--- config.mk ---
export PLATFORM = ihp-sg13g2
export DESIGN_NAME = gate_sequencer
export DESIGN_NICKNAME = d
export VERILOG_FILES = /design/src/rtl/gate_sequencer_pkg.sv /design/src/rtl/gate_sequencer.sv
export SDC_FILE = /design/constraint.sdc
export NUM_CORES = 1
export LEC_CHECK = 0
export ABC_AREA = 0
export ABC_CLOCK_PERIOD_IN_PS = 1370
export BUFFER_PORTS_ARGS = -buffer_cell sg13g2_buf_1
export CORE_AREA = 24 24 87 90
export CTS_CLUSTER_SIZE = 6
export DETAILED_ROUTE_END_ITERATION = 8
export DIE_AREA = 0 0 111 114
export PLACE_DENSITY = 0.61
export REMOVE_ABC_BUFFERS = 1
export SETUP_SLACK_MARGIN = 0.1
export SYNTH_ARGS = -nofsm -noshare
export SYNTH_HDL_FRONTEND = slang
export SYNTH_SLANG_ARGS = --single-unit
--- constraint.sdc ---
create_clock -name Clk -period 1.37 [get_ports Clk]
set_input_delay 0.0685 -clock Clk [delete_from_list [all_inputs] [get_ports Clk]]
set_output_delay 0.0685 -clock Clk [all_outputs]
set_load 0.01 [all_outputs]
--- src/rtl/gate_sequencer_pkg.sv ---
// Shared frequency-meter definitions: sequencer state encoding and default
// gate/clear phase lengths.
package gate_sequencer_pkg;

    typedef enum logic [1:0] {
        ST_IDLE  = 2'd0,
        ST_GATE  = 2'd1,
        ST_LATCH = 2'd2,
        ST_CLEAR = 2'd3
    } seq_state_t;

    localparam int DEF_GATE_CYCLES  = 1000;
    localparam int DEF_CLEAR_CYCLES = 2;
    localparam int DEF_CNT_SIZE     = 10;

endpackage

--- src/rtl/gate_sequencer.sv ---
// Measurement gate sequencer: opens the count gate for a fixed window, pulses
// Latch to capture results, then holds Clear before the next window.
//
// state    | meaning
// ---------+----------------------------------------------------------
// ST_IDLE  | waiting for Enable or Start, all outputs low
// ST_GATE  | Gate high, downstream counters accumulate
// ST_LATCH | single-cycle Latch pulse, result registers capture
// ST_CLEAR | Clear high, counters held at zero before the next window
module gate_sequencer
    import gate_sequencer_pkg::*;
#(
    parameter int GATE_CYCLES  = DEF_GATE_CYCLES,
    parameter int CLEAR_CYCLES = DEF_CLEAR_CYCLES,
    parameter int CNT_SIZE     = DEF_CNT_SIZE
) (
    input  logic Clk,
    input  logic nReset,
    input  logic Enable,
    input  logic Start,
    input  logic Abort,
    output logic Gate,
    output logic Latch,
    output logic Clear,
    output logic Busy
);

    // Counter holds remaining cycles after the current one, so terminal is zero.
    localparam logic [CNT_SIZE-1:0] GATE_LOAD  = CNT_SIZE'(GATE_CYCLES - 1);
    localparam logic [CNT_SIZE-1:0] CLEAR_LOAD = CNT_SIZE'(CLEAR_CYCLES - 1);
    localparam logic [CNT_SIZE-1:0] CNT_ONE    = CNT_SIZE'(1);

    seq_state_t          state;
    logic [CNT_SIZE-1:0] cnt;

    always_ff @(posedge Clk or negedge nReset) begin
        if (!nReset) begin
            state <= ST_IDLE;
            cnt   <= '0;
            Gate  <= 1'b0;
            Latch <= 1'b0;
            Clear <= 1'b0;
            Busy  <= 1'b0;
        end else if (Abort) begin
            state <= ST_IDLE;
            cnt   <= '0;
            Gate  <= 1'b0;
            Latch <= 1'b0;
            Clear <= 1'b0;
            Busy  <= 1'b0;
        end else begin
            case (state)
                ST_IDLE: begin
                    if (Enable || Start) begin
                        state <= ST_GATE;
                        cnt   <= GATE_LOAD;
                        Gate  <= 1'b1;
                        Busy  <= 1'b1;
                    end
                end
                ST_GATE: begin
                    if (cnt == '0) begin
                        state <= ST_LATCH;
                        Gate  <= 1'b0;
                        Latch <= 1'b1;
                    end else begin
                        cnt <= cnt - CNT_ONE;
                    end
                end
                ST_LATCH: begin
                    state <= ST_CLEAR;
                    cnt   <= CLEAR_LOAD;
                    Latch <= 1'b0;
                    Clear <= 1'b1;
                end
                ST_CLEAR: begin
                    if (cnt == '0) begin
                        Clear <= 1'b0;
                        // Enable is only consulted here, so dropping it mid-sequence still finishes the measurement.
                        if (Enable) begin
                            state <= ST_GATE;
                            cnt   <= GATE_LOAD;
                            Gate  <= 1'b1;
                        end else begin
                            state <= ST_IDLE;
                            Busy  <= 1'b0;
                        end
                    end else begin
                        cnt <= cnt - CNT_ONE;
                    end
                end
                default: begin
                    state <= ST_IDLE;
                    cnt   <= '0;
                    Gate  <= 1'b0;
                    Latch <= 1'b0;
                    Clear <= 1'b0;
                    Busy  <= 1'b0;
                end
            endcase
        end
    end

endmodule

--- ihp-sg13g2_excerpts/config.mk ---
# Some lines of ihp-sg13g2/config.mk
# The design's config.mk overrides what is set with ?=.
export DONT_USE_CELLS += \
sg13g2_lgcp_1 \
sg13g2_sighold \
sg13g2_slgcp_1 \
sg13g2_dfrbp_2
export CORE_MARGIN ?= 17.5
export PLACE_DENSITY ?= 0.65
export MIN_ROUTING_LAYER    ?= Metal2
export MAX_ROUTING_LAYER    ?= Metal5
--- ihp-sg13g2_excerpts/tech.lef ---
# Some lines of ihp-sg13g2/lef/sg13g2_tech.lef
LAYER Metal1
  TYPE ROUTING ;
  DIRECTION HORIZONTAL ;
  PITCH 0.42 ;
  WIDTH 0.16 ;
END Metal1
LAYER Metal2
  TYPE ROUTING ;
  DIRECTION VERTICAL ;
  PITCH 0.48 ;
  WIDTH 0.20 ;
END Metal2
LAYER Metal3
  TYPE ROUTING ;
  DIRECTION HORIZONTAL ;
  PITCH 0.42 ;
  WIDTH 0.20 ;
END Metal3
LAYER Metal4
  TYPE ROUTING ;
  DIRECTION VERTICAL ;
  PITCH 0.48 ;
  WIDTH 0.20 ;
END Metal4
LAYER Metal5
  TYPE ROUTING ;
  DIRECTION HORIZONTAL ;
  PITCH 0.42 ;
  WIDTH 0.20 ;
END Metal5
# Some lines of ihp-sg13g2/lef/sg13g2_stdcell.lef
SITE CoreSite
  CLASS CORE ;
  SIZE 0.48 BY 3.78 ;
END CoreSite
--- ihp-sg13g2_excerpts/setRC.tcl ---
# Some lines of ihp-sg13g2/setRC.tcl
# Resistance in kohm and capacitance in pF, per um of wire. Final timing uses extracted values instead.
set_layer_rc -layer Metal2 -resistance 2.53519E-03 -capacitance 1.69121E-04
set_layer_rc -layer Metal3 -resistance 1.54329E-03 -capacitance 1.82832E-04
set_layer_rc -layer Metal4 -resistance 6.31424E-04 -capacitance 1.66454E-04
set_layer_rc -layer Metal5 -resistance 6.84051E-04 -capacitance 8.57431E-05
set_wire_rc -signal -resistance 2.07259E-03 -capacitance 1.73072E-04
set_wire_rc -clock -resistance 2.48603E-03 -capacitance 1.44812E-04
--- ihp-sg13g2_excerpts/cells.lib ---
/* Parts of the Liberty data used for synthesis and timing (excerpt, values as in the source).
   Cells: for some kinds of gate, the type with the most instances after synthesis (run 1). Some
   cells of the worst setup path after layout (run 1) are included. Some of that path's arcs have
   their delay table, with only the index points near the path's slews and loads. Where several
   tables fit an arc's edges, the slowest sets its delay; tables that set no delay on this path are
   left out. Everything else is left out. */
/* ihp-sg13g2/lib/sg13g2_stdcell_typ_1p20V_25C.lib */
library (sg13g2_stdcell_typ_1p20V_25C) {
  delay_model : table_lookup;
  capacitive_load_unit (1,pf);
  leakage_power_unit : "1pW";
  time_unit : "1ns";
  voltage_unit : "1V";
  input_threshold_pct_fall : 50;
  input_threshold_pct_rise : 50;
  nom_temperature : 25;
  nom_voltage : 1.2;
  output_threshold_pct_fall : 50;
  output_threshold_pct_rise : 50;
  slew_lower_threshold_pct_fall : 20;
  slew_lower_threshold_pct_rise : 20;
  slew_upper_threshold_pct_fall : 80;
  slew_upper_threshold_pct_rise : 80;
  operating_conditions (sg13g2_stdcell_typ_1p20V_25C) {
    process : 1;
    temperature : 25;
    voltage : 1.2;
  }
  lu_table_template (TIMING_DELAY_7x7ds1) {
    variable_1 : input_net_transition;
    variable_2 : total_output_net_capacitance;
  }
  cell (sg13g2_a221oi_1) {
    area : 14.5152;
    pin (Y) {
      direction : "output";
      function : "!((A1*A2)+(B1*B2)+C1)";
      max_capacitance : 0.3;
      timing () {
        related_pin : "B1";
        timing_sense : negative_unate;
        timing_type : combinational;
        when : "(A1 * !A2 * B2 * !C1)";
        cell_rise (TIMING_DELAY_7x7ds1) {
          index_1 ("0.0186, 0.0966");
          index_2 ("0.001, 0.0234");
          values ( \
            "0.0954356, 0.296232", \
            "0.122105, 0.32595" \
          );
        }
      }
    }
    pin (A1) {
      direction : "input";
      capacitance : 0.00296655;
    }
    pin (A2) {
      direction : "input";
      capacitance : 0.00300247;
    }
    pin (B1) {
      direction : "input";
      capacitance : 0.00292453;
    }
    pin (B2) {
      direction : "input";
      capacitance : 0.00302059;
    }
    pin (C1) {
      direction : "input";
      capacitance : 0.0028559;
    }
  }
  cell (sg13g2_buf_1) {
    area : 7.2576;
    pin (X) {
      direction : "output";
      function : "A";
      max_capacitance : 0.3;
      timing () {
        related_pin : "A";
        timing_sense : positive_unate;
        timing_type : combinational;
        cell_fall (TIMING_DELAY_7x7ds1) {
          index_1 ("0.0966, 0.174, 0.3294");
          index_2 ("0.001, 0.0234, 0.039");
          values ( \
            "0.0854813, 0.142136, 0.177085", \
            "0.105421, 0.163464, 0.198522", \
            "0.132725, 0.194589, 0.229552" \
          );
        }
      }
    }
    pin (A) {
      direction : "input";
      capacitance : 0.00226339;
    }
  }
  cell (sg13g2_dfrbpq_1) {
    area : 48.9888;
    cell_leakage_power : 510.516;
    pin (Q) {
      direction : "output";
      function : "IQ";
      max_capacitance : 0.3;
    }
    pin (CLK) {
      direction : "input";
      capacitance : 0.00276968;
    }
    pin (D) {
      direction : "input";
      capacitance : 0.00141962;
    }
    pin (RESET_B) {
      direction : "input";
      capacitance : 0.00508666;
    }
    ff (IQ,IQN) {
      clear : "RESET_B'";
      clocked_on : "CLK";
      next_state : "D";
    }
  }
  cell (sg13g2_inv_1) {
    area : 5.4432;
    cell_leakage_power : 63.0032;
    pin (Y) {
      direction : "output";
      function : "!(A)";
      max_capacitance : 0.3;
    }
    pin (A) {
      direction : "input";
      capacitance : 0.00286745;
    }
  }
  cell (sg13g2_nor2_1) {
    area : 7.2576;
    cell_leakage_power : 82.9235;
    pin (Y) {
      direction : "output";
      function : "!(A+B)";
      max_capacitance : 0.3;
    }
    pin (A) {
      direction : "input";
      capacitance : 0.00304068;
    }
    pin (B) {
      direction : "input";
      capacitance : 0.00291906;
    }
  }
  cell (sg13g2_nor4_1) {
    area : 10.8864;
    pin (Y) {
      direction : "output";
      function : "!(A+B+C+D)";
      max_capacitance : 0.3;
      timing () {
        related_pin : "D";
        timing_sense : negative_unate;
        timing_type : combinational;
        cell_rise (TIMING_DELAY_7x7ds1) {
          index_1 ("0.0186, 0.0966");
          index_2 ("0.001, 0.0234");
          values ( \
            "0.0712824, 0.340684", \
            "0.0957404, 0.36616" \
          );
        }
      }
    }
    pin (A) {
      direction : "input";
      capacitance : 0.00298675;
    }
    pin (B) {
      direction : "input";
      capacitance : 0.003003;
    }
    pin (C) {
      direction : "input";
      capacitance : 0.00297233;
    }
    pin (D) {
      direction : "input";
      capacitance : 0.00283259;
    }
  }
  cell (sg13g2_o21ai_1) {
    area : 9.072;
    cell_leakage_power : 126.64;
    pin (Y) {
      direction : "output";
      function : "!((A1+A2)*B1)";
      max_capacitance : 0.3;
    }
    pin (A1) {
      direction : "input";
      capacitance : 0.00337155;
    }
    pin (A2) {
      direction : "input";
      capacitance : 0.0033406;
    }
    pin (B1) {
      direction : "input";
      capacitance : 0.00320963;
    }
  }
  cell (sg13g2_or4_1) {
    area : 14.5152;
    pin (X) {
      direction : "output";
      function : "(A+B+C+D)";
      max_capacitance : 0.3;
      timing () {
        related_pin : "B";
        timing_sense : positive_unate;
        timing_type : combinational;
        cell_fall (TIMING_DELAY_7x7ds1) {
          index_1 ("0.0966, 0.174");
          index_2 ("0.0234, 0.039");
          values ( \
            "0.294941, 0.336359", \
            "0.315357, 0.35701" \
          );
        }
      }
    }
    pin (A) {
      direction : "input";
      capacitance : 0.00258785;
    }
    pin (B) {
      direction : "input";
      capacitance : 0.00249715;
    }
    pin (C) {
      direction : "input";
      capacitance : 0.00246439;
    }
    pin (D) {
      direction : "input";
      capacitance : 0.00238229;
    }
  }
  cell (sg13g2_xnor2_1) {
    area : 14.5152;
    pin (Y) {
      direction : "output";
      function : "!(A^B)";
      max_capacitance : 0.3;
      timing () {
        related_pin : "B";
        timing_sense : non_unate;
        timing_type : combinational;
        cell_fall (TIMING_DELAY_7x7ds1) {
          index_1 ("0.0966, 0.174");
          index_2 ("0.001, 0.0234");
          values ( \
            "0.0675306, 0.173567", \
            "0.0833229, 0.204682" \
          );
        }
      }
    }
    pin (A) {
      direction : "input";
      capacitance : 0.00562179;
    }
    pin (B) {
      direction : "input";
      capacitance : 0.00508831;
    }
  }
}
* After elaboration in Yosys (flattened, before gate mapping)
Index checks and enable logic that the tools add are counted.
** Word-level totals
- Flip-flop bits (word level) :: 16
- Input port bits :: 5
- Output and inout bits :: 4
** Operators by class
- Add/sub/neg operators :: 1
- Equality and inequality tests :: 10
- Mux-type cells :: 27
- Reductions and logical operators :: 13
** Operators with widths (number)
- 10-bit two-way mux :: 5
- 10-bit one-hot mux with 4 select lines :: 1
- 3-bit inequality test (second input constant) :: 6
- 1-bit two-way mux :: 12
- 10-bit logical NOT :: 1
- 10-bit by 1-bit subtractor with 10-bit output (second input constant) :: 1
- 3-bit nonzero test :: 3
- 2-bit two-way mux :: 4
- 2-bit one-hot mux with 4 select lines :: 1
- 1-bit one-hot mux with 2 select lines :: 3
- 3-bit AND reduction :: 2
- 5-bit AND reduction :: 1
- 2-bit equality test (second input constant) :: 2
- 4-bit inequality test (second input constant) :: 1
- 2-bit AND reduction :: 2
- 4-bit AND reduction :: 1
- 4-bit nonzero test :: 1
- 1-bit one-hot mux with 3 select lines :: 1
- 2-bit by 1-bit equality test with 1-bit output (second input constant) :: 1
- 2-bit logical NOT :: 1
- 1-bit logical OR :: 1

* Longest topological paths before layout
Gate-level depths: netlist (run 1).
- Depth after elaboration :: 4
- Gate-level depth with buffers :: 5
- Mapped depth without buffers :: 4

* Worst setup path before layout (run 1)
No wires, ideal clock.
- Kind :: reg-to-reg
- From :: register cnt[0]
- To :: register cnt[1]
- Slack :: 0.371 ns
- Library setup time :: 0.132 ns
- Required time :: 1.238 ns
- Cell stages (with the launch flop) :: 6
- Arrival time :: 0.866 ns
- Cells stage by stage :: dfrbpq_1 -> or4_1 -> buf_4 -> nor4_2 -> a21o_2 -> a221oi_1
** Between the ends
- Longest elaborated chain between the ends :: 4
- Elaborated cells between the ends (all ways) :: 9
- Those cells by class :: add/sub (1); eq/ne (2); mux (4); reduce/logical (2)
** RTL lines
- from (decl) :: RTL line gate_sequencer.sv:34 : logic [CNT_SIZE-1:0] cnt;
- from (signal assigned) :: RTL line gate_sequencer.sv:67 : cnt <= cnt - CNT_ONE;
- from (signal assigned) :: RTL line gate_sequencer.sv:89 : cnt <= cnt - CNT_ONE;
- 10-bit by 1-bit subtractor with 10-bit output / 10-bit logical NOT (equally long branches)
- 10-bit two-way mux, on equally long branches :: RTL line gate_sequencer.sv:77, gate_sequencer.sv:62
- 10-bit one-hot mux with 4 select lines :: RTL line gate_sequencer.sv:52 : case (state)
- 10-bit two-way mux :: RTL line gate_sequencer.sv:44 : end else if (Abort) begin
Several ways; a longest one is shown, not always the timed one. The select of a mux whose other input is x is not followed.
A chain may end at the register's enable or synchronous reset.

* Worst setup path after layout (run 1)
- From :: register cnt[1]
- To :: register cnt[7]
Same word-level chain as after synthesis.

* The excerpt's cells in the synthesized netlist (run 1)
** Cells by type
- dfrbpq_1 :: number 16, area 783.8 µm²
- inv_1 :: number 13, area 70.8 µm²
- o21ai_1 :: number 9, area 81.6 µm²
- nor2_1 :: number 9, area 65.3 µm²
- a221oi_1 :: number 8, area 116.1 µm²
- nor4_1 :: number 5, area 54.4 µm²
- xnor2_1 :: number 4, area 58.1 µm²
- buf_1 :: number 3, area 21.8 µm²
- or4_1 :: number 1, area 14.5 µm²
- types not in the excerpt (15) :: number 34, area 377.4 µm²
- total :: number 102, area 1643.8 µm²

* Slew, load and delay along the final worst setup path (run 1)
Loads are pin plus wire capacitance. Wire resistance can move a delay away from a plain table lookup.
** Launch
- Kind :: reg-to-reg
- Launch clock arrival :: 0.1786 ns
** Arcs
- dfrbpq_1 :: arc CLK->Q, edge in and out rise->fall, input wire delay 0.0000 ns, input transition 0.0441 ns, fanout 6, load 0.0301 pF, cell delay 0.2360 ns, output arrival 0.4146 ns
- or4_1 :: arc B->X, edge in and out fall->fall, input wire delay 0.0005 ns, input transition 0.0978 ns, fanout 5, load 0.0249 pF, cell delay 0.2989 ns, output arrival 0.7140 ns
- buf_1 :: arc A->X, edge in and out fall->fall, input wire delay 0.0003 ns, input transition 0.1083 ns, fanout 3, load 0.0118 pF, cell delay 0.1159 ns, output arrival 0.8302 ns
- nor4_1 :: arc D->Y, edge in and out fall->rise, input wire delay 0.0002 ns, input transition 0.0470 ns, fanout 1, load 0.0060 pF, cell delay 0.1406 ns, output arrival 0.9709 ns
- xnor2_1 :: arc B->Y, edge in and out rise->fall, input wire delay 0.0001 ns, input transition 0.1609 ns, fanout 1, load 0.0037 pF, cell delay 0.0950 ns, output arrival 1.0660 ns
- a221oi_1 :: arc B1->Y, edge in and out fall->rise, input wire delay 0.0000 ns, input transition 0.0480 ns, fanout 1, load 0.0036 pF, cell delay 0.1293 ns, output arrival 1.1953 ns
** End of the path
- Arrival time :: 1.1953 ns
- Required time :: 1.4076 ns
- Slack :: 0.2122 ns

==> metrics.log, run 1 <==
[metrics] critical-path maximum fanout: 6
[metrics] master of the slowest instance on the critical path: or4_1
[metrics] Critical R2R Launch: cnt[1]
[metrics] arrival time reported for the critical path endpoint: 1200 ps
[metrics] total CTS buffers: 5
[metrics] area taken by flip-flops and latches: around 800 µm²
[metrics] synthesized netlist cell count: a little over 100
[metrics] pins over their fanout limit: 0
[metrics] Post-Synthesis Cell Area: roughly 0.0016 mm²
[metrics] Initial DRT Pass Iterations: 4
[metrics] outcome: complete, no violations
[metrics] Max Clk Rate: approximately 860 MHz
[metrics] CP Launch Type: flip-flop
[metrics] PortBufs: 8
[metrics] most common cell in the netlist: dfrbpq_1
[metrics] Yosys top cell by area: dfrbpq_1
[metrics] effective utilization at floorplan: ~43%
[metrics] weighted congestion at the end of routability-driven global placement: 0.4577
[metrics] Overall Global Routing Usage: 3.681%
[metrics] sequential share of the synthesized area: a little under half
[metrics] placed cell count: between 100 and 150
[metrics] Die Span Y: approximately 110 µm
[metrics] TritonCTS clock tree: done
[metrics] final layout net count: about 130
[metrics] Final Hold Violating Endpoints: 0
[metrics] Tot Pwr: just over 1 mW
[metrics] CP Cell Sequence: or4_1 -> buf_1 -> nor4_1 -> xnor2_1 -> a221oi_1
[metrics] Vias per Instance: between 6 and 7
[metrics] Worst-Skew Late Latency: between 150 and 200 ps
[metrics] Clock transition at path regs: around 50 ps
[metrics] leakage power figure: about 130 nW
[metrics] depth of the worst register-to-register path: 5
[metrics] reg-to-reg slack, setup: around 210 ps
[metrics] total Metal4 wirelength after detailed routing: just over 90 µm
[metrics] area overhead of the layout relative to synthesis: 8.940%
[metrics] Critical Path RT: around 1400 ps
[metrics] residual DRC count: 0
[metrics] minimum period implied by the final worst setup slack: ~1200 ps
[metrics] worst clock skew on the final layout: about 4.8 ps
[metrics] average wire per cell in the routed design: roughly 25 µm
[metrics] Max H-tree Level: 2
[metrics] Total Neg Setup Slack: 0 ps
[metrics] Final ANT Viol Nets: 0
[metrics] worst hold path class: input pin to async pin
[metrics] prevailing post-synth register cell: dfrbpq_1
[metrics] total vias in the final route: approximately 850
[metrics] WL Metal3: between 1 and 1.5 mm
[metrics] relative max-transition margin: between 80% and 90%
[metrics] Starting DRT DRC Count: around 120
[metrics] total area of multi-input combinational cells: about 750 µm²
[metrics] HPWL after detailed placement: 2.236 mm
[metrics] TAP cells: 0
[metrics] via count of the first global-routing pass: between 800 and 900
[metrics] Post-Layout Cell Count: 122
[metrics] VDD IR-drop max: ~0.0016 V
[metrics] total number of placement rows: 16
[metrics] maximum number of pins on one net before global-route repair: 9
[metrics] distinct cell type count after synthesis: 24
[metrics] top cells by area in the synthesized netlist: dfrbpq_1, a221oi_1, o21ai_1
[metrics] Worst path max stage delay: 300 ps
[metrics] critical path start-end classification: flip-flop to flip-flop
[metrics] hold buffer count at CTS: 0
[metrics] endpoint kind of the worst setup timing path: flip-flop
[metrics] Inserted Diodes: 0
[metrics] final worst hold slack: 72.73 ps
[metrics] die area: roughly 0.013 mm²
[metrics] WL Metal2: between 1.5 and 2 mm
[metrics] number of fill cells in the layout: 242
[metrics] Total Routed Length: around 3.1 mm
[metrics] sinks on the clock net: 16
[metrics] proportion of layout cells with a drive suffix above 1: under 10%
[metrics] transition time of the tightest slew-check pin: about 300 ps
[metrics] initial antenna violation count: 0
[metrics] horizontal die dimension: 111 µm
[metrics] count of cells resized by post-cts repair: 0
[metrics] global-route wire length before repair: 5.054 mm
[metrics] mean instance size in the synthesized netlist: about 16 µm²
[metrics] ports placed on the boundary: 9
[metrics] final period utilization: a little over four fifths
[metrics] maximum number of buffers from clock root to sink: 2
[metrics] area share of the largest cell type after synthesis: 47.68%
[metrics] max-slew violation count: 0
[metrics] R2R Path End: cnt[7]
[metrics] power density over the cells: around 570 mW/mm²
[metrics] final core utilization: between 40% and 50%
[metrics] max-capacitance violation count: 0
[metrics] Synth Warn #: 1
[metrics] unrepaired setup endpoints after global routing: no
[metrics] top post-synthesis cells by count: dfrbpq_1, inv_1, nor2_1, o21ai_1, a221oi_1
[metrics] post-synthesis sequential element count: 16
[metrics] Root Driver: buf_2
[metrics] Setup Viol. Count Final: 0
[metrics] CORE AREA: 0.003803 mm²
[metrics] global route total overflow: 0
-- worst max path at each step --
stage                     slack [ps]     end   start
after detailed placement         200  cnt[1]  cnt[0]
after CTS                        170  cnt[8]  cnt[0]
final                            210  cnt[7]  cnt[1]
after global placement           230  cnt[1]  cnt[0]
after global routing             130  cnt[3]  cnt[1]
after floorplan                  350  cnt[1]  cnt[0]
-- per-layer routing --
layer   global-route usage, %  share of wire (%)
Metal3                  5.996                 46
Metal4                      0                3.0
Metal5                      0                  0
Metal2                  9.140                 51
-- layout by cell type, fill, tap and decap left out --
cell and instances:
or4_2 1, a21o_1 1, xor2_1 1, a221oi_1 8
nor3_1 6, a21oi_1 6, or4_1 1, and2_1 3
nor2b_1 5, nor4_2 3, buf_1 19, or2_1 1
nor4_1 5, nor2_1 9, nand3_1 1, dfrbpq_1 16
a22oi_1 1, inv_1 13, buf_2 5, o21ai_1 9
xnor2_1 4, a21o_2 1, nand2_1 1, nand4_1 2
-- kinds of logic (layout without fill, tap and decap cells) --
family                    Yosys count  after routing  synth area share, %
DFF                                16             16                47.68
AOI/OAI and AO/OA                  26             26                17.66
and+or+nand+nor                    38             38                23.73
buffers and inverters              17             37                6.512
xor gates and xnor gates            5              5                4.415
-- timing repair --
action                                 CTS  global route
setup endpoints to repair                0             9
endpoints found under the hold margin    0             0
setup buffers                            0             3
-- power breakdown --
group | total, mW | switching, mW | internal, mW
clock | 0.169 | 0.0965 | 0.0720
sequential | 0.708 | 0.0310 | 0.677
combinational | 0.140 | 0.0810 | 0.0591
total | 1.02 | 0.209 | 0.808
-- layout make-up --
cell class | count | area share [%]
sequential | 16 | 43.77
multi-input combinational | 69 | 42.05
timing repair buffer | 19 | 7.700
inverter | 13 | 3.951
clock buffer | 5 | 2.533
-- worst max-delay path, delay by kind of cell, from the launching register on --
kind                      cells  cell delay [ps]
and+or+nand+nor               2              440
xor gates and xnor gates      1              100
buffers and inverters         1              120
AOI/OAI and AO/OA             1              130
DFF                           1              240
-- per-stage QoR --
step / worst slack [ps] / cell area (µm²)
6_report: 212.2 / 1791
2_1_floorplan: 352.7 / 1608
3_5_place_dp: 196.6 / 1724
5_1_grt: 125.0 / 1791
3_3_place_gp: 226.6 / 1724
4_1_cts: 168.7 / 1769
-- sequential cells by signal, indices dropped and copies added, names as in the netlist --
register	count
state	2
Latch	1
Clear	1
cnt	10
Gate	1
Busy	1
No activity file was read; power rests on OpenSTA's default activity.
==> run 2: changes to the inputs <==
- ABC_CLOCK_PERIOD_IN_PS: 1370 -> 1150
- clock period: 1.37 -> 1.15 ns (I/O delays scaled with it)
==> run 2 against run 1 <==
  * Clock skew grew 0.79 ps
  * Combinational power increased by 47%
  * Clock power grew 23%
  * Critical path type unchanged
  * Critical endpoint is now cnt[2]
  * Highest routed layer unchanged
==> metrics.log, run 2 (synthesized netlist as in run 1, its figures left out) <==
[metrics] Critical Path RT: around 1200 ps
[metrics] power share of the combinational group: ~16%
[metrics] switching share of power: a little over a fifth
[metrics] Vias per Instance: between 6 and 7
[metrics] ports placed on the boundary: 9
[metrics] final period utilization: 91.36%
[metrics] total number of placement rows: 16
[metrics] Inserted Diodes: 0
[metrics] PortBufs: 8
[metrics] Total Neg Setup Slack: 0 ps
[metrics] horizontal die dimension: between 100 and 150 µm
[metrics] relative max-transition margin: around nine tenths
[metrics] top library cells by usage in the layout, fill and taps aside: buf_1, inv_1, dfrbpq_1
[metrics] Setup Viol. Count Final: 0
[metrics] global-route wire length before repair: slightly above 5 mm
[metrics] number of fill cells in the layout: 221
[metrics] unrepaired setup endpoints after global routing: yes
[metrics] initial antenna violation count: 0
[metrics] CORE AREA: 0.003803 mm²
[metrics] worst clock skew on the final layout: between 5 and 6 ps
[metrics] worst hold path class: input pin to async pin
[metrics] total area of multi-input combinational cells: around 810 µm²
[metrics] flip-flop count of the largest register after layout: 10
[metrics] Overall Global Routing Usage: 3.763%
[metrics] final layout net count: ~140
[metrics] CP Launch Type: flip-flop
[metrics] Worst-Skew Late Latency: between 150 and 200 ps
[metrics] HPWL after detailed placement: between 2 and 2.5 mm
[metrics] WL Metal2: between 1.5 and 2 mm
[metrics] average wire per cell in the routed design: between 20 and 25 µm
[metrics] register share of total power: 67.0%
[metrics] final core utilization: about 51%
[metrics] area taken by flip-flops and latches: roughly 800 µm²
[metrics] critical path start-end classification: flip-flop to flip-flop
[metrics] maximum number of pins on one net before global-route repair: 9
[metrics] TritonCTS clock tree: done
[metrics] internal power component: 0.9881 mW
[metrics] proportion of layout cells with a drive suffix above 1: approximately a fifth
[metrics] weighted congestion at the end of routability-driven global placement: between 0.4 and 0.5
[metrics] largest registers: cnt (10), state (2)
[metrics] maximum number of buffers from clock root to sink: 2
[metrics] depth of the worst register-to-register path: 5
[metrics] reg-to-reg slack, setup: between 90 and 100 ps
[metrics] Total Routed Length: between 3 and 4 mm
[metrics] WL Metal3: ~1.4 mm
[metrics] Root Driver: buf_2
[metrics] leakage power figure: ~120 nW
[metrics] Final Hold Violating Endpoints: 0
[metrics] Initial DRT Pass Iterations: 4
[metrics] via count of the first global-routing pass: a little under 900
[metrics] Max Clk Rate: 951.8 MHz
[metrics] VDD IR-drop max: between 0.002 and 0.003 V
[metrics] Die Span Y: 114 µm
[metrics] critical-path maximum fanout: 6
[metrics] outcome: complete, no violations
[metrics] effective utilization at floorplan: a little over two fifths
[metrics] transition time of the tightest slew-check pin: 228.8 ps
[metrics] pins over their fanout limit: 0
[metrics] Max H-tree Level: 2
[metrics] max-slew violation count: 0
[metrics] arrival time reported for the critical path endpoint: approximately 1100 ps
[metrics] endpoint kind of the worst setup timing path: flip-flop
[metrics] residual DRC count: 0
[metrics] power density over the cells: around 640 mW/mm²
[metrics] register ranked first by flip-flop count: cnt
[metrics] global route total overflow: 0
[metrics] area overhead of the layout relative to synthesis: 19.10%
[metrics] hold buffer count at CTS: 0
[metrics] R2R Path End: cnt[2]
[metrics] max-capacitance violation count: 0
[metrics] Critical R2R Launch: cnt[4]
[metrics] most common cell after layout, fill and taps aside: buf_1
[metrics] minimum period implied by the final worst setup slack: between 1000 and 1500 ps
[metrics] Clock transition at path regs: ~50 ps
[metrics] total vias in the final route: around 870
[metrics] power share of the clock group: between 10% and 20%
[metrics] Starting DRT DRC Count: a little over 90
[metrics] Final ANT Viol Nets: 0
[metrics] die area: between 0.01 and 0.015 mm²
[metrics] sinks on the clock net: 16
[metrics] total Metal4 wirelength after detailed routing: between 100 and 150 µm
[metrics] TAP cells: 0
[metrics] total CTS buffers: 5
[metrics] net switching component of the power: around 0.27 mW
[metrics] final worst hold slack: between 70 and 80 ps
run 2: final cells by class:
type | instances | area share (%)
clock buffers | 5 | 2.317
inverters | 13 | 3.614
multi-input cells | 69 | 41.24
flip-flops and latches | 16 | 40.41
repair buffers | 31 | 12.42
run 2: power groups by stage:
stage	clock network (mW)	logic, mW	registers, mW
2_1_floorplan	0	0.103	0.849
3_3_place_gp	0	0.174	0.845
3_5_place_dp	0	0.176	0.847
4_1_cts	0.214	0.190	0.838
5_1_grt	0.236	0.230	0.846
6_report	0.208	0.206	0.841
run 2: repair_timing:
action | CTS | global route
endpoints found under the hold margin | 0 | 0
resized for setup | 3 | 10
pin swaps | 3 | 6
endpoints found under the setup margin | 10 | 15
setup buffers | 3 | 3
run 2: worst max-delay path by stage:
stage               startpoint  endpoint  slack (ps)  cells after the start
finish                  cnt[4]    cnt[2]         100                      5
global route            cnt[2]    cnt[8]          30                      6
CTS                     cnt[2]    cnt[6]         100                      5
detailed placement      cnt[1]    cnt[2]          10                      4
global placement        cnt[1]    cnt[5]          50                      4
floorplan               cnt[0]    cnt[1]         130                      4
run 2: metrics by stage:
| step | instance area (µm²) | total power [mW] | std cells | setup WS [ps] |
|---|---|---|---|---|
| 2_1_floorplan | 1608 | 0.9525 | 98 | 132.7 |
| 3_3_place_gp | 1791 | 1.018 | 123 | 53.70 |
| 3_5_place_dp | 1791 | 1.023 | 123 | 13.00 |
| 4_1_cts | 1882 | 1.241 | 131 | 100.3 |
| 5_1_grt | 1958 | 1.312 | 134 | 27.73 |
| 6_report | 1958 | 1.255 | 134 | 99.36 |
run 2: layer usage:
| layer | part of all wire (%) | GRT usage (%) | vias to the layer above |
|---|---|---|---|
| Metal3 | 43 | 5.996 | 23 |
| Metal4 | 4.5 | 0 | 0 |
| Metal1 | - | - | 448 |
| Metal2 | 52 | 9.526 | 400 |
| Metal5 | 0 | 0 | - |
run 2: worst max-delay path, stage by stage (launching register included):
cell and delay [ps]:
dfrbpq_2 200, nor4_2 230, buf_2 140, and2_1 100, a21o_2 150, a221oi_1 100
==> run 3: changes to the inputs <==
- CORE_AREA: 24 24 87 90 -> not set
- CORE_MARGIN: not set -> 24
- CORE_UTILIZATION: not set -> 42
- DIE_AREA: 0 0 111 114 -> not set
==> run 3 against run 2 <==
  * Clock power up 3%
  * Critical path depth unchanged
  * Count of clock-buffer cells in the layout unchanged
  * Sequential power about the same
==> metrics.log, run 3 (synthesized netlist as in run 1, its figures left out) <==
[metrics] outcome: complete, no violations
[metrics] die area: around 0.012 mm²
[metrics] maximum number of pins on one net before global-route repair: 9
[metrics] proportion of layout cells with a drive suffix above 1: 16.06%
[metrics] global-route wire length before repair: ~5.1 mm
[metrics] total area of multi-input combinational cells: 785.6 µm²
[metrics] CP Launch Type: flip-flop
[metrics] transition time of the tightest slew-check pin: about 240 ps
[metrics] PortBufs: 8
[metrics] Root Driver: buf_2
[metrics] final period utilization: 92.15%
[metrics] most common cell after layout, fill and taps aside: buf_1
[metrics] Die Span Y: between 100 and 150 µm
[metrics] Overall Global Routing Usage: a little under 4%
[metrics] CP Cell Sequence: or4_1 -> buf_1 -> nor3_2 -> xnor2_1 -> a221oi_1
[metrics] hold buffer count at CTS: 0
[metrics] worst clock skew on the final layout: 9.887 ps
[metrics] initial antenna violation count: 0
[metrics] final layout net count: around 140
[metrics] worst hold path class: input pin to async pin
[metrics] total CTS buffers: 5
[metrics] power density over the cells: between 600 and 700 mW/mm²
[metrics] average wire per cell in the routed design: between 20 and 25 µm
[metrics] Total Neg Setup Slack: 0 ps
[metrics] Final ANT Viol Nets: 0
[metrics] placed standard-cell area: 0.001789 mm²
[metrics] HPWL after detailed placement: about 2.4 mm
[metrics] Critical Path RT: 1190 ps
[metrics] final instance area: between 0.0015 and 0.002 mm²
[metrics] number of fill cells in the layout: between 200 and 250
[metrics] Final Hold Violating Endpoints: 0
[metrics] effective utilization at floorplan: a little under half
[metrics] leakage power figure: 103.7 nW
[metrics] ports placed on the boundary: 9
[metrics] via count of the first global-routing pass: 880
[metrics] TAP cells: 0
[metrics] endpoint kind of the worst setup timing path: flip-flop
[metrics] pins over their fanout limit: 0
[metrics] arrival time reported for the critical path endpoint: roughly 1100 ps
[metrics] residual DRC count: 0
[metrics] minimum period implied by the final worst setup slack: ~1100 ps
[metrics] Setup Viol. Count Final: 0
[metrics] Worst-Skew Late Latency: 190 ps
[metrics] Max H-tree Level: 2
[metrics] Inserted Diodes: 0
[metrics] largest registers: cnt (10), state (2)
[metrics] CP Buf/Inv Count: 1
[metrics] Starting DRT DRC Count: 80
[metrics] max-slew violation count: 0
[metrics] horizontal die dimension: roughly 110 µm
[metrics] Worst path max stage delay: around 280 ps
[metrics] Max Clk Rate: 943.7 MHz
[metrics] unrepaired setup endpoints after global routing: yes
[metrics] family with the most delay on the worst path: simple AND/OR/NAND/NOR gates
[metrics] weighted congestion at the end of routability-driven global placement: roughly 0.46
[metrics] Clock transition at path regs: 60 ps
[metrics] max-capacitance violation count: 0
[metrics] flip-flop count of the largest register after layout: 10
[metrics] Total Routed Length: between 3 and 4 mm
[metrics] critical-path maximum fanout: 5
[metrics] area overhead of the layout relative to synthesis: 18.43%
[metrics] critical path start-end classification: flip-flop to flip-flop
[metrics] VDD IR-drop max: 0.003529 V
[metrics] top library cells by usage in the layout, fill and taps aside: buf_1, inv_1, dfrbpq_1
[metrics] total number of placement rows: 15
[metrics] TritonCTS clock tree: done
[metrics] global route total overflow: 0
[metrics] CORE AREA: 0.003538 mm²
[metrics] Vias per Instance: roughly 6.4
[metrics] master of the slowest instance on the critical path: or4_1
[metrics] relative max-transition margin: 90.44%
[metrics] area taken by flip-flops and latches: between 700 and 800 µm²
[metrics] register ranked first by flip-flop count: cnt
[metrics] maximum number of buffers from clock root to sink: 2
[metrics] Initial DRT Pass Iterations: 4
[metrics] sinks on the clock net: 16
[metrics] total vias in the final route: a little under 900
## run 3: changes by cell type in the layout (fill, tap and decap cells not counted)
cell / before / now
dfrbpq_1: 12 / 11
nor4_1: 1 / 3
buf_4: 1 / 0
buf_2: 11 / 8
nor4_2: 7 / 5
buf_1: 24 / 31
dfrbpq_2: 4 / 5
## run 3: path summary, 6_finish.rpt
path / start / end / slack, ps / depth (start not counted)
min in group Clk: Abort / state[1] / 110 / 2
hold / removal: nReset / state[1] / 50 / 1
hold reg to reg: Clear / Clear / 310 / 2
setup reg to reg: cnt[3] / cnt[6] / 90 / 5
max in group asynchronous: nReset / cnt[2] / 790 / 2
setup / recovery: cnt[3] / cnt[6] / 90 / 5
## run 3: where the power goes
part | internal, mW | switching, mW
clock | 0.0861 | 0.128
combinational | 0.0887 | 0.117
sequential | 0.811 | 0.0306
## run 3: metrics by stage
| stage | cells | hold slack [ps] | setup WS (ps) | power (mW) | utilization (%) |
|---|---|---|---|---|---|
| after floorplan | 98 | 110.3 | 132.7 | 0.9525 | - |
| after global placement | 123 | 244.4 | 53.74 | 1.019 | 50.56 |
| after detailed placement | 123 | 254.0 | 12.05 | 1.026 | 50.56 |
| after CTS | 129 | 53.19 | 95.61 | 1.241 | 52.72 |
| after global routing | 137 | 43.69 | 23.25 | 1.322 | 55.03 |
| final | 137 | 49.59 | 90.32 | 1.262 | 55.03 |
## run 3: metal layers
| layer | part of all wire, % | wire (µm) | track usage [%] | up-vias |
|---|---|---|---|---|
| Metal1 | - | - | - | 454 |
| Metal3 | 45 | 1445 | 6.305 | 18 |
| Metal5 | 0 | 0 | 0 | - |
| Metal2 | 53 | 1683 | 9.447 | 399 |
| Metal4 | 1.9 | 60 | 0 | 0 |
## run 3: worst reg2reg max path, stage by stage, from the launching register on
cell and delay (ps):
dfrbpq_2 200, or4_1 280, buf_1 100, nor3_2 90, xnor2_1 90, a221oi_1 140
## run 3: area by class of cell
class / instances / share of cell area [%]
flip-flops and latches: 16 / 40.73
multi-input cells: 69 / 40.35
repair buffers: 34 / 12.95
inverters: 13 / 3.635
clock buffers: 5 / 2.330
## run 3: what timing repair did
action | in CTS | in global routing
setup endpoints to repair | 10 | 14
cloned | 0 | 0
hold endpoints to repair | 0 | 0
setup buffers | 1 | 8
resized for setup | 4 | 6
pin swaps | 3 | 7
